## config.mk

```make
export PLATFORM = ihp-sg13g2
export DESIGN_NAME = regfile_ctrl
export DESIGN_NICKNAME = d
export VERILOG_FILES = /design/src/rtl/regfile_ctrl_pkg.sv /design/src/rtl/regfile_port_buf.sv /design/src/rtl/regfile_ctrl.sv
export SDC_FILE = /design/constraint.sdc
export NUM_CORES = 1
export LEC_CHECK = 0
export ABC_CLOCK_PERIOD_IN_PS = 1380
export BUFFER_PORTS_ARGS = -buffer_cell sg13g2_buf_2
export CELL_PAD_IN_SITES_DETAIL_PLACEMENT = 1
export CELL_PAD_IN_SITES_GLOBAL_PLACEMENT = 1
export CORE_AREA = 35 35 152 166
export CTS_BUF_LIST = sg13g2_buf_8 sg13g2_buf_16
export DETAILED_ROUTE_END_ITERATION = 8
export DIE_AREA = 0 0 187 201
export GPL_TIMING_DRIVEN = 0
export PLACE_DENSITY = 0.84
export SLEW_MARGIN = 25
export SYNTH_ARGS = -nofsm -noshare
export SYNTH_HDL_FRONTEND = slang
export SYNTH_SLANG_ARGS = --single-unit
```

## constraint.sdc

```tcl
create_clock -name clk -period 1.38 [get_ports clk]
set_clock_uncertainty 0.2 [all_clocks]
set_input_delay 0.276 -clock clk [delete_from_list [all_inputs] [get_ports clk]]
set_output_delay 0.276 -clock clk [all_outputs]
set_load 0.02 [all_outputs]
```

## src/rtl/regfile_ctrl_pkg.sv

```systemverilog
// regfile_ctrl_pkg: shared CPU definitions for the rename/commit register-file controller
package regfile_ctrl_pkg;
    localparam int DATA_W_DEF = 32;
    localparam int REG_W_DEF  = 5;
    localparam int ROB_W_DEF  = 4;
    localparam logic [ROB_W_DEF-1:0] TAG_NONE = '0;
    typedef enum logic [1:0] {RUN, DRAIN, WALK} state_t;
endpackage

```

## src/rtl/regfile_port_buf.sv

```systemverilog
// regfile_port_buf: one-entry buffer replaying an accepted transfer as a single-cycle write strobe
module regfile_port_buf #(
    parameter int IDX_W = 5,
    parameter int PAY_W = 36
) (
    input  logic             clk,
    input  logic             rst,
    input  logic             en,
    input  logic             load,
    input  logic             drop,
    input  logic [IDX_W-1:0] idx,
    input  logic [PAY_W-1:0] pay,
    output logic             st_en,
    output logic [IDX_W-1:0] st_idx,
    output logic [PAY_W-1:0] st_pay
);
    logic             v;
    logic [IDX_W-1:0] b_idx;
    logic [PAY_W-1:0] b_pay;
    always_ff @(posedge clk) begin
        if (rst) begin
            v     <= 1'b0;
            b_idx <= '0;
            b_pay <= '0;
        end else if (en) begin
            v <= load && idx != '0;
            if (load) begin
                b_idx <= idx;
                b_pay <= pay;
            end
        end
    end
    assign st_en  = v & en & ~drop;
    assign st_idx = st_en ? b_idx : '0;
    assign st_pay = st_en ? b_pay : '0;
endmodule

```

## src/rtl/regfile_ctrl.sv

```systemverilog
// regfile_ctrl: commit/rename write sequencing with flush drain and rename-bit clear walk
// Optional REGFILE_CTRL_STATS_EN adds saturating stat_commits / stat_flushes counters.
module regfile_ctrl import regfile_ctrl_pkg::*; #(
    parameter int DATA_W = DATA_W_DEF,
    parameter int REG_W  = REG_W_DEF,
    parameter int ROB_W  = ROB_W_DEF
) (
    input  logic              clk,
    input  logic              rst,
    input  logic              rdy,
    input  logic              cm_valid,
    output logic              cm_ready,
    input  logic [REG_W-1:0]  cm_idx,
    input  logic [ROB_W-1:0]  cm_tag,
    input  logic [DATA_W-1:0] cm_value,
    input  logic              rn_valid,
    output logic              rn_ready,
    input  logic [REG_W-1:0]  rn_idx,
    input  logic [ROB_W-1:0]  rn_tag,
    input  logic              flush,
    output logic              rf_cm_en,
    output logic [REG_W-1:0]  rf_cm_idx,
    output logic [ROB_W-1:0]  rf_cm_tag,
    output logic [DATA_W-1:0] rf_cm_value,
    output logic              rf_rn_en,
    output logic [REG_W-1:0]  rf_rn_idx,
    output logic [ROB_W-1:0]  rf_rn_tag,
    output logic              rf_clr_en,
    output logic [REG_W-1:0]  rf_clr_idx,
    output logic              busy
`ifdef REGFILE_CTRL_STATS_EN
    ,
    output logic [31:0]       stat_commits,
    output logic [15:0]       stat_flushes
`endif
);
    localparam logic [REG_W:0] LAST = {1'b0, {REG_W{1'b1}}};
    state_t           state, state_n;
    logic [REG_W:0]   cnt, cnt_n;
    logic             go, run, take_flush;
    logic [ROB_W+DATA_W-1:0] cm_pay;
    assign go         = rdy & ~rst;
    assign run        = state == RUN;
    assign take_flush = go & run & flush;
    assign cm_ready   = go & run;
    assign rn_ready   = go & run;
    regfile_port_buf #(.IDX_W(REG_W), .PAY_W(ROB_W + DATA_W)) u_cm (
        .clk(clk), .rst(rst), .en(go), .load(cm_valid & cm_ready), .drop(1'b0),
        .idx(cm_idx), .pay({cm_tag, cm_value}),
        .st_en(rf_cm_en), .st_idx(rf_cm_idx), .st_pay(cm_pay)
    );
    assign {rf_cm_tag, rf_cm_value} = cm_pay;
    // a flush kills the rename taken this cycle and suppresses the one still pending
    regfile_port_buf #(.IDX_W(REG_W), .PAY_W(ROB_W)) u_rn (
        .clk(clk), .rst(rst), .en(go), .load(rn_valid & rn_ready & ~flush), .drop(flush & run),
        .idx(rn_idx), .pay(rn_tag),
        .st_en(rf_rn_en), .st_idx(rf_rn_idx), .st_pay(rf_rn_tag)
    );
    always_ff @(posedge clk) begin
        if (rst) begin
            state <= RUN;
            cnt   <= '0;
        end else begin
            state <= state_n;
            cnt   <= cnt_n;
        end
    end
    always_comb begin
        state_n = state;
        cnt_n   = cnt;
        if (go) begin
            unique case (state)
                RUN:   state_n = flush ? DRAIN : RUN;
                DRAIN: begin
                    state_n = WALK;
                    cnt_n   = (REG_W+1)'(1);
                end
                WALK: begin
                    state_n = cnt == LAST ? RUN : WALK;
                    cnt_n   = cnt == LAST ? '0 : cnt + 1'b1;
                end
                default: state_n = RUN;
            endcase
        end
    end
    assign rf_clr_en  = go & (state == WALK);
    assign rf_clr_idx = rf_clr_en ? cnt[REG_W-1:0] : '0;
    assign busy       = ~rst & ~run;
`ifdef REGFILE_CTRL_STATS_EN
    always_ff @(posedge clk) begin
        if (rst) begin
            stat_commits <= '0;
            stat_flushes <= '0;
        end else begin
            if (rf_cm_en && !(&stat_commits)) stat_commits <= stat_commits + 1'b1;
            if (take_flush && !(&stat_flushes)) stat_flushes <= stat_flushes + 1'b1;
        end
    end
`endif
endmodule

```

==> results_dict.tcl, run 1 <==
set metrics [dict create \
    gp_congestion 0.564 \
    port_buffers 115 \
    worstEndpointGrtRepair "rf_clr_idx[3]" \
    failed_stage "global routing (5_1_grt)" \
    synth_seq_cells 60 \
    pin_count 117 \
    ys_seq_area_share_pct 51.8 \
    syn-cell-area_sq_um 5680 \
    cts.path.max_buffers 2 \
    rows 33 \
    start_util_pct 39.0 \
    syn_area_per_cell_sq_um 15.8 \
    synth_ff_type "dfrbpq_1" \
    yosysTopAreaCellShare_pct 51.8 \
    cts_root_buf "buf_8" \
    synthCells 360 \
    stop_error "[ERROR DPL-0033] detailed placement checks failed during check placement." \
    place_area_sq_um 7420 \
    dp.cells 560 \
    cts-buffers-inserted 17 \
    yosys_warnings 1 \
    worst-ep-kind "primary output" \
    synthTopCellsByArea "dfrbpq_1 52%, nand2_1 12%, and2_1 9.1%" \
    synthTopCellsByCount "93 x nand2_1, 60 x dfrbpq_1, 57 x and2_1" \
    cts_sinks 60 \
    antenna_found_initial 0 \
    die_w_um 187 \
    cts_max_level 4 \
    yosysUniqueCellTypes 27 \
    dp_hpwl_mm 14.0 \
    outcome "aborted with a tool error" \
    synth_area_leader_cell "dfrbpq_1" \
    dieHeight_um 201 \
    grt_max_degree 17 \
    yosysMostFrequentCell "nand2_1" \
]
metrics by stage:
step / setup WS (ns) / hold slack, ns / util [%] / setup TNS (ns)
after floorplan: -0.0208 / 0.0537 / - / -0.436
after global placement: -0.297 / 0.0672 / 49.7 / -12.70
after detailed placement: -0.611 / 0.0730 / 51.0 / -40.73
after CTS: -0.174 / 0.0165 / 73.5 / -9.31
cells by family after synthesis:
| kind of cell | Yosys count | share of synthesized area, % |
|---|---|---|
| compound gates | 65 | 10.7 |
| buf+inv | 33 | 6.58 |
| flops | 60 | 51.8 |
| mux | 9 | 2.88 |
| other cells | 1 | 0.128 |
| simple gates | 192 | 28.0 |
what timing repair did:
item                                    in CTS
gates resized for setup                    187
endpoints found under the setup margin     113
hold endpoints to repair                    42
setup buffers                               35
pin swaps                                   12
hold buffers                                42
==> inputs of run 2 (changes only) <==
--- a/config.mk
+++ b/config.mk
@@ -7,14 +7,11 @@
 export LEC_CHECK = 0
 export ABC_CLOCK_PERIOD_IN_PS = 1380
 export BUFFER_PORTS_ARGS = -buffer_cell sg13g2_buf_2
-export CELL_PAD_IN_SITES_DETAIL_PLACEMENT = 1
-export CELL_PAD_IN_SITES_GLOBAL_PLACEMENT = 1
-export CORE_AREA = 35 35 152 166
-export CTS_BUF_LIST = sg13g2_buf_8 sg13g2_buf_16
+export CORE_AREA = 35 35 160 163
 export DETAILED_ROUTE_END_ITERATION = 8
-export DIE_AREA = 0 0 187 201
+export DIE_AREA = 0 0 195 198
 export GPL_TIMING_DRIVEN = 0
-export PLACE_DENSITY = 0.84
+export PLACE_DENSITY_LB_ADDON = 0.15
 export SLEW_MARGIN = 25
 export SYNTH_ARGS = -nofsm -noshare
 export SYNTH_HDL_FRONTEND = slang
==> results_dict.tcl, run 2 <==
set metrics [dict create \
    outcome "finished with violations" \
    violations "max-fanout violations, negative setup slack" \
    worstReg2RegEnd "state[0]" \
    max_slew.worst_pin.slew_ns 0.265 \
    antenna_cells 0 \
    yosysUniqueCellTypes 27 \
    hold_path.class "in -> reg" \
    cp-start-kind "flip-flop" \
    cp_slowest_stage_delay_ns 0.21 \
    startpoint "state[0]" \
    nNetsFinal 730 \
    r2r.worst_path.cells 13 \
    synthCells 360 \
    cp.arrival_ns 1.08 \
    slew_headroom_pct 89.4 \
    critPathKind "reg -> out" \
    slew_violations 0 \
    r2r-start "state[1]" \
    synth_ff_type "dfrbpq_1" \
    die_w_um 195 \
    drv_fanout 1 \
    path_buf_inv 3 \
    cts_max_level 4 \
    fill_cells 634 \
    synth_area_leader_cell "dfrbpq_1" \
    synth_seq_cells 60 \
    setup_violations 104 \
    crit_fanout 8 \
    finalCritPeriodShare_pct 113 \
    top_regs "u_cm.b_pay x36, cnt x6" \
    cp.depth 6 \
    core_area_sq_um 15600 \
    cts_root_buf "buf_4" \
    grt_pass1_vias 3605 \
    cts_sinks 60 \
    gp_congestion 0.553 \
    rsz0062_at_grt "yes" \
    yosys_warnings 1 \
    achievable-frequency_mhz 643 \
    cap_violations 0 \
    crit_slowest_cell "dfrbpq_2" \
    via_per_inst 5.10 \
    drc 0 \
    yosysMostFrequentCell "nand2_1" \
    postRouteAntennaNets 0 \
    dp.cells 560 \
    syn_area_per_cell_sq_um 15.8 \
    drive_above_1_share_pct 51.2 \
    finalCriticalPeriod_ns 1.56 \
    hold_violations 0 \
    num_vias 3447 \
    drtIter0Drc 180 \
    top_register "u_cm.b_pay" \
    path_delay_family "buffers and inverters" \
    timing.final.ws_setup_ns -0.176 \
    firstDrtPassIters 4 \
    total_power_mw 4.38 \
    die_area_sq_um 38600 \
    setup.worst_path.end_class "output port" \
    cts-buffers-inserted 17 \
    antenna_found_initial 0 \
    power_leakage_nw 420 \
    grt_max_degree 17 \
    start_util_pct 36.5 \
    yosysTopAreaCellShare_pct 51.8 \
    grt_usage_pct 6.39 \
    dieHeight_um 198 \
    worstHoldStart "rn_tag[3]" \
    synthTopCellsByArea "dfrbpq_1 52%, nand2_1 12%, and2_1 9.1%" \
    power.density_nw_per_um2 386 \
    rows 33 \
    cp_common_cell "buf_8" \
    clk_pin_slew_worst_paths_ns 0.03 \
    cts_tree "built" \
    grt_overflow 0 \
    largest_reg_flops 36 \
    syn-cell-area_sq_um 5680 \
    area_growth_syn_to_layout_pct 100 \
    post_drt_wl_per_cell_um 28.1 \
    drt_wl_total_mm 19.0 \
    reg2reg_slack_ns -0.12 \
    crit_path_cell_trace "nor2_2 > buf_8 > a21oi_2 > buf_8 > and2_1 > buf_8" \
    clk_latency_ns 0.33 \
    dp_hpwl_mm 12.9 \
    ys_seq_area_share_pct 51.8 \
    grt_pass1_wl_mm 27.4 \
    hold_path_depth 3 \
    cts.path.max_buffers 2 \
    nWellTaps 0 \
    final_cell_mix "106 x buf_8, 66 x buf_2, 61 x nand2_2" \
    port_buffers 115 \
    crit_required_ns 0.90 \
    final_common_cell "buf_8" \
    synthTopCellsByCount "93 x nand2_1, 60 x dfrbpq_1, 57 x and2_1" \
    stdcell_count 676 \
    ir_worst_vdd_mv 5.81 \
    hold_end "u_rn.b_pay[3]" \
    pin_count 117 \
]
[run 2: cell families (layout without fill, tap and decap cells)]
logic type             after synthesis  after routing  synth area share (%)
other                                1             60                 0.128
DFF                                 60             60                  51.8
AOI/OAI and AO/OA                   65             65                  10.7
muxes                                9              9                  2.88
buffers and inverters               33            290                  6.58
and+or+nand+nor                    192            192                  28.0
[run 2: tightest hold or removal path, delay by kind of cell]
family / cells / cell delay, ns
buf+inv: 1 / 0.06
mux: 1 / 0.11
simple gates: 1 / 0.08
[run 2: stage by stage]
step                cell area [sq um]  setup TNS [ns]  setup WS, ns  util, %  hold slack (ns)
CTS                             10800          -15.84        -0.227     69.5          0.00107
global placement                 7230          -16.48        -0.327     46.4           0.0659
global route                    11400          -18.28        -0.254     72.9          0.00777
finish                          11400          -11.08        -0.176     72.9           0.0266
detailed placement               7420          -42.88        -0.601     47.6           0.0818
floorplan                        6190          -0.436       -0.0208        -           0.0537
[run 2: how the worst max path moves through the flow]
| stage | endpoint |
|---|---|
| 4_1_cts | rf_rn_idx[3] |
| 3_5_place_dp | rf_cm_value[0] |
| 3_3_place_gp | rf_cm_value[0] |
| 5_1_grt | rf_rn_idx[2] |
| 2_1_floorplan | rf_cm_idx[0] |
| 6_report | rf_rn_idx[4] |
[run 2: what timing repair did]
action / 4_1_cts / 5_1_grt
hold buffers: 51 / 0
pin swaps: 47 / 47
endpoints found under the setup margin: 113 / 114
setup buffers: 41 / 14
endpoints found under the hold margin: 50 / 0
cloned: 0 / 0
gates resized for setup: 233 / 84
[run 2: per-layer routing]
| layer | share of wire [%] | global-route usage (%) | vias up | wire length (um) |
|---|---|---|---|---|
| Metal1 | - | - | 1791 | - |
| Metal2 | 59 | 17.2 | 1587 | 11200 |
| Metal3 | 39 | 9.29 | 67 | 7440 |
| Metal4 | 1.9 | 0 | 2 | 354 |
| Metal5 | 0.058 | 0 | - | 11 |
[run 2: area by class of cell]
type	instances	area [sq um]	share of cell area [%]
sequential	60	2940	25.9
clock inverter	4	21.8	0.192
tie	60	435	3.84
buffer	23	428	3.77
clock buffer	17	392	3.45
inverter	5	39.9	0.352
timing repair buffer	241	4210	37.1
multi-input combinational	266	2880	25.4
[run 2: power breakdown]
group	total, mW	internal [mW]	switching, mW
clock network	1.40	0.880	0.517
logic	0.553	0.332	0.221
registers	2.43	2.42	0.0174
total	4.38	3.63	0.755
Power figures use the tool's default switching activity.
==> inputs of run 3 (changes only) <==
--- a/config.mk
+++ b/config.mk
@@ -5,13 +5,14 @@
 export SDC_FILE = /design/constraint.sdc
 export NUM_CORES = 1
 export LEC_CHECK = 0
-export ABC_CLOCK_PERIOD_IN_PS = 1380
+export ABC_CLOCK_PERIOD_IN_PS = 1600
 export BUFFER_PORTS_ARGS = -buffer_cell sg13g2_buf_2
 export CORE_AREA = 35 35 160 163
 export DETAILED_ROUTE_END_ITERATION = 8
 export DIE_AREA = 0 0 195 198
 export GPL_TIMING_DRIVEN = 0
 export PLACE_DENSITY_LB_ADDON = 0.15
+export RECOVER_POWER = 25
 export SLEW_MARGIN = 25
 export SYNTH_ARGS = -nofsm -noshare
 export SYNTH_HDL_FRONTEND = slang
==> constraint.sdc (replaced) <==
create_clock -name clk -period 1.6 [get_ports clk]
set_clock_uncertainty 0.2 [all_clocks]
set_input_delay 0.32 -clock clk [delete_from_list [all_inputs] [get_ports clk]]
set_output_delay 0.32 -clock clk [all_outputs]
set_load 0.02 [all_outputs]
==> results_dict.tcl, run 3 (synthesis gave the netlist of run 2 again) <==
set metrics [dict create \
    via_per_inst 5.09 \
    dp_hpwl_mm 13.0 \
    finalCritPeriodShare_pct 101 \
    reg2reg_slack_ns 0.10 \
    area_growth_syn_to_layout_pct 69.6 \
    postRouteAntennaNets 0 \
    clk_pin_slew_worst_paths_ns 0.03 \
    ir_worst_vdd_mv 4.31 \
    critPathCapture "rf_cm_value[27]" \
    pin_count 117 \
    drv_fanout 1 \
    r2r-start "state[1]" \
    total_power_mw 3.61 \
    switchingPower_mw 0.594 \
    die_w_um 195 \
    hold_path.class "in -> reg" \
    achievable-frequency_mhz 619 \
    cp-start-kind "input pin" \
    combPwrFrac_pct 8.7 \
    grt_pass1_vias 3398 \
    violations "max-fanout violations, negative setup slack" \
    worstReg2RegEnd "u_cm.b_pay[3]" \
    port_buffers 115 \
    startpoint "rdy" \
    nNetsFinal 692 \
    antenna_cells 0 \
    r2r.worst_path.cells 8 \
    cts-buffers-inserted 17 \
    crit_required_ns 1.08 \
    top_register "u_cm.b_pay" \
    core_area_sq_um 15600 \
    drive_above_1_share_pct 28.2 \
    outcome "finished with violations" \
    fin_setup_tns_ns -0.0670 \
    cts.path.max_buffers 2 \
    num_vias 3248 \
    clk_latency_ns 0.32 \
    crit_fanout 8 \
    max_slew.worst_pin.slew_ns 0.207 \
    grt_pass1_wl_mm 25.6 \
    gp_congestion 0.555 \
    critPathKind "in -> out" \
    rows 33 \
    pwr-share-clk_pct 33.2 \
    dieHeight_um 198 \
    rsz0062_at_grt "yes" \
    cts_root_buf "buf_4" \
    cts_sinks 60 \
    cts_max_level 4 \
    fin_hold_ws_ns 0.0515 \
    timing.final.ws_setup_ns -0.0162 \
    grt_overflow 0 \
    die_area_sq_um 38600 \
    swShare_pct 16.5 \
    power.density_nw_per_um2 375 \
    final_cell_mix "91 x nand2_1, 78 x buf_8, 73 x buf_2" \
    post_drt_wl_per_cell_um 27.5 \
    largest_reg_flops 36 \
    drtIter0Drc 159 \
    regArea_sq_um 2940 \
    top_regs "u_cm.b_pay x36, cnt x6" \
    setup.worst_path.end_class "output port" \
    hold_violations 0 \
    power_leakage_nw 466 \
    slew_violations 0 \
    drt_wl_total_mm 17.5 \
    drc 0 \
    grt_usage_pct 6.00 \
    cap_violations 0 \
    nWellTaps 0 \
    slew_headroom_pct 91.7 \
    setup_violations 9 \
    cts_tree "built" \
    finalCriticalPeriod_ns 1.62 \
    cp.arrival_ns 1.10 \
    p_int_mw 3.02 \
    pwr-share-seq_pct 58.1 \
    antenna_found_initial 0 \
    firstDrtPassIters 4 \
    final_common_cell "nand2_1" \
    multi_input_area_sq_um 2400 \
    fill_cells 806 \
    start_util_pct 36.5 \
    grt_max_degree 17 \
]
## run 3: cell types whose count changed in the layout (fill, tap and decap cells not counted), sizes merged
| cell | delta |
|---|---|
| buf | -29 |
| dlygate4sd3 | -9 |
## run 3: per-stage QoR
stage	instances	util, %	instance area, sq um	setup slack [ns]
after floorplan	419	-	6110	0.0807
after global placement	534	45.9	7150	-0.205
after detailed placement	560	47.1	7340	-0.471
after CTS	638	60.9	9480	-0.0551
after global routing	638	61.9	9630	-0.0857
final	638	61.9	9630	-0.0162
## run 3: power groups by stage
stage / Combinational (mW) / Clock, mW / Sequential, mW
floorplan: 0.121 / 0 / 2.11
global placement: 0.199 / 0 / 2.11
detailed placement: 0.216 / 0 / 2.12
CTS: 0.312 / 1.23 / 2.10
global route: 0.343 / 1.29 / 2.10
finish: 0.314 / 1.20 / 2.10
## run 3: area by class of cell
type	instances	area share, %
timing repair buffer	200	31.4
clock inverter	4	0.226
buffer	26	3.99
clock buffer	17	4.07
tie	60	4.52
multi-input combinational	266	24.9
sequential	60	30.5
inverter	5	0.339
## run 3: worst min-delay path by stage
stage / startpoint / end / slack, ns / cells past startpoint
after global routing: rn_tag[2] / u_rn.b_pay[2] / 0.03 / 3
after floorplan: cnt[5] / cnt[5] / 0.05 / 2
final: rn_tag[1] / u_rn.b_pay[1] / 0.05 / 3
after detailed placement: cnt[5] / cnt[5] / 0.07 / 2
after global placement: cnt[5] / cnt[5] / 0.07 / 2
after CTS: rn_tag[2] / u_rn.b_pay[2] / 0.03 / 3
## run 3: layer usage
metal	share of wire, %	vias up	wire length (um)	GRT usage, %
Metal1	-	1712	-	-
Metal3	41	40	7250	9.31
Metal4	1.2	0	210	0
Metal2	57	1496	10100	15.3
Metal5	0	-	0	0
## run 3: what timing repair did
item	in CTS	in global routing
setup buffers	17	3
endpoints found under the hold margin	42	0
gates resized for setup	92	32
setup endpoints to repair	101	97
hold buffers	42	0
pin swaps	24	4
## run 3: critical path, cell delays in order
cell     delay (ns)
buf_16         0.05
nor2b_2        0.14
and2_2         0.21
buf_8          0.11
buf_16         0.07
and2_2         0.11
buf_8          0.08
==> inputs of run 4 (changes only) <==
--- a/config.mk
+++ b/config.mk
@@ -5,14 +5,16 @@
 export SDC_FILE = /design/constraint.sdc
 export NUM_CORES = 1
 export LEC_CHECK = 0
+export ABC_AREA = 1
 export ABC_CLOCK_PERIOD_IN_PS = 1600
 export BUFFER_PORTS_ARGS = -buffer_cell sg13g2_buf_2
-export CORE_AREA = 35 35 160 163
+export CORE_AREA = 35 35 157 160
 export DETAILED_ROUTE_END_ITERATION = 8
-export DIE_AREA = 0 0 195 198
+export DIE_AREA = 0 0 192 195
 export GPL_TIMING_DRIVEN = 0
 export PLACE_DENSITY_LB_ADDON = 0.15
 export RECOVER_POWER = 25
+export SKIP_LAST_GASP = 1
 export SLEW_MARGIN = 25
 export SYNTH_ARGS = -nofsm -noshare
 export SYNTH_HDL_FRONTEND = slang
==> results_dict.tcl, run 4 <==
set metrics [dict create \
    drtIter0Drc 77 \
    cts-buffers-inserted 17 \
    swShare_pct 16.0 \
    regArea_sq_um 2940 \
    synth_area_leader_cell "dfrbpq_1" \
    nWellTaps 0 \
    outcome "finished with violations" \
    num_vias 3002 \
    cp-start-kind "input pin" \
    dr_wl_metal4_um 102 \
    path_buf_inv 7 \
    max_slew.worst_pin.slew_ns 0.219 \
    crit_required_ns 1.08 \
    hold_path.class "in -> reg" \
    wl_metal3_mm 6.26 \
    timing.final.ws_setup_ns -0.0102 \
    top_register "u_cm.b_pay" \
    cts_tree "built" \
    drt_wl_total_mm 15.8 \
    cts_root_buf "buf_4" \
    fin_area_sq_um 9070 \
    via_per_inst 4.61 \
    grt_usage_pct 5.50 \
    slew_violations 0 \
    cp.arrival_ns 1.09 \
    power.density_nw_per_um2 401 \
    achievable-frequency_mhz 621 \
    finalCritPeriodShare_pct 101 \
    grt_overflow 0 \
    setup.worst_path.end_class "output port" \
    syn_area_per_cell_sq_um 15.0 \
    crit_path_cell_trace "buf_4 > inv_4 > nor2_2 > nand2_2 > buf_4 > buf_1 > buf_1 > buf_1 > nor2b_1 > buf_2" \
    grt_max_degree 17 \
    core_area_sq_um 14700 \
    switchingPower_mw 0.582 \
    synthTopCellsByArea "dfrbpq_1 54%, nor2b_1 11%, o21ai_1 9.6%" \
    hold_violations 0 \
    antenna_cells 0 \
    cts.path.max_buffers 2 \
    rows 32 \
    path_delay_family "buffers and inverters" \
    yosysTopAreaCellShare_pct 54.5 \
    critPathKind "in -> out" \
    area_growth_syn_to_layout_pct 68.2 \
    nNetsFinal 705 \
    pwr-share-clk_pct 32.7 \
    clk_latency_ns 0.33 \
    synth_ff_type "dfrbpq_1" \
    syn-cell-area_sq_um 5390 \
    largest_reg_flops 36 \
    pin_count 117 \
    top_regs "u_cm.b_pay x36, cnt x6" \
    final_common_cell "buf_2" \
    place_area_sq_um 7030 \
    final_cell_mix "113 x buf_2, 60 x inv_1, 60 x tiehi" \
    combPwrFrac_pct 9.0 \
    grt_pass1_vias 3147 \
    dieHeight_um 195 \
    place_ws_ns -0.267 \
    p_int_mw 3.05 \
    clk_pin_slew_worst_paths_ns 0.03 \
    power_leakage_nw 422 \
    postRouteAntennaNets 0 \
    fin_setup_tns_ns -0.0102 \
    yosysMostFrequentCell "nor2b_1" \
    post_drt_wl_per_cell_um 24.3 \
    crit_fanout 4 \
    crit_slowest_cell "buf_2" \
    drc 0 \
    slew_headroom_pct 91.2 \
    metal2Wirelength_mm 9.47 \
    finalCriticalPeriod_ns 1.61 \
    multi_input_area_sq_um 2030 \
    cp_common_cell "buf_1" \
    synth_seq_cells 60 \
    drive_above_1_share_pct 30.7 \
    cts_sinks 60 \
    cp_slowest_stage_delay_ns 0.12 \
    yosys_warnings 1 \
    antenna_found_initial 0 \
    die_area_sq_um 37400 \
    drv_fanout 1 \
    firstDrtPassIters 4 \
    dp_hpwl_mm 12.1 \
    yosysUniqueCellTypes 20 \
    gp_congestion 0.558 \
    fill_cells 817 \
    start_util_pct 36.6 \
    cts_max_level 4 \
    ys_seq_area_share_pct 54.5 \
    setup_violations 1 \
    ir_worst_vdd_mv 13.0 \
    synthTopCellsByCount "64 x nor2b_1, 60 x dfrbpq_1, 58 x inv_1" \
    port_buffers 116 \
    violations "max-fanout violations, negative setup slack" \
    die_w_um 192 \
    pwr-share-seq_pct 58.4 \
    rsz0062_at_grt "yes" \
    grt_pass1_wl_mm 22.5 \
    synthCells 360 \
    cap_violations 0 \
]
[run 4: changes by cell type after synthesis, moves of 3 or more]
cell / before / now
nand2_1: 93 / 18
and2_1: 57 / 0
inv_1: 5 / 58
nor2b_1: 14 / 64
o21ai_1: 10 / 57
nor2_1: 4 / 18
mux2_1: 9 / 0
buf_8: 5 / 1
nand2b_1: 6 / 2
nand3_1: 7 / 3
a21oi_1: 50 / 47
a22oi_1: 3 / 0
[run 4: through the flow]
stage / utilization [%] / instances / total power, mW / hold slack [ns]
after floorplan: - / 419 / 2.26 / 0.0558
after CTS: 57.0 / 635 / 3.64 / 0.00767
after global placement: 46.6 / 535 / 2.34 / 0.0691
final: 61.5 / 651 / 3.64 / 0.0274
after global routing: 61.5 / 651 / 3.77 / 0.00586
after detailed placement: 47.7 / 557 / 2.35 / 0.0669
[run 4: power groups by stage]
stage / Sequential (mW) / Combinational [mW] / Clock [mW]
detailed placement: 2.14 / 0.212 / 0
global route: 2.12 / 0.355 / 1.29
global placement: 2.14 / 0.201 / 0
floorplan: 2.13 / 0.125 / 0
finish: 2.12 / 0.326 / 1.19
CTS: 2.12 / 0.297 / 1.22
[run 4: cell type report]
| type | instances | area share (%) |
|---|---|---|
| clock inverter | 4 | 0.240 |
| tie | 60 | 4.80 |
| timing repair buffer | 211 | 29.3 |
| inverter | 59 | 3.64 |
| sequential | 60 | 32.5 |
| clock buffer | 17 | 4.32 |
| buffer | 22 | 2.84 |
| multi-input combinational | 218 | 22.4 |
[run 4: what timing repair did]
item / in CTS / in global routing
setup endpoints to repair: 71 / 82
hold endpoints to repair: 51 / 2
gates resized for setup: 26 / 64
hold buffers: 50 / 1
pin swaps: 3 / 2
setup buffers: 7 / 15
[run 4: final timing paths]
path	start	end	slack, ns	cells past startpoint
max	rdy	rf_cm_tag[3]	-0.01	10
min	rdy	u_cm.v	0.03	4
max reg2reg	state[1]	u_cm.b_pay[32]	0.10	10
min reg2reg	cnt[5]	cnt[5]	0.07	1
[run 4: cell families (layout without fill, tap and decap cells)]
logic type / Yosys count / in the layout / share of synthesized area, %
simple gates: 114 / 114 / 18.3
compound gates: 104 / 104 / 17.5
buf+inv: 81 / 313 / 9.59
flops: 60 / 60 / 54.5
other cells: 1 / 60 / 0.135
[run 4: worst register-to-register path: cells and delay by family (launching register included)]
kind,cells,stage delay (ns)
compound gates,2,0.16
simple gates,3,0.23
buf+inv,5,0.58
flops,1,0.19
[run 4: routing by layer]
metal / vias up / share of wire (%) / track usage, %
Metal1: 1704 / - / -
Metal2: 1278 / 60 / 14.4
Metal3: 20 / 40 / 8.17
Metal4: 0 / 0.64 / 0
Metal5: - / 0 / 0
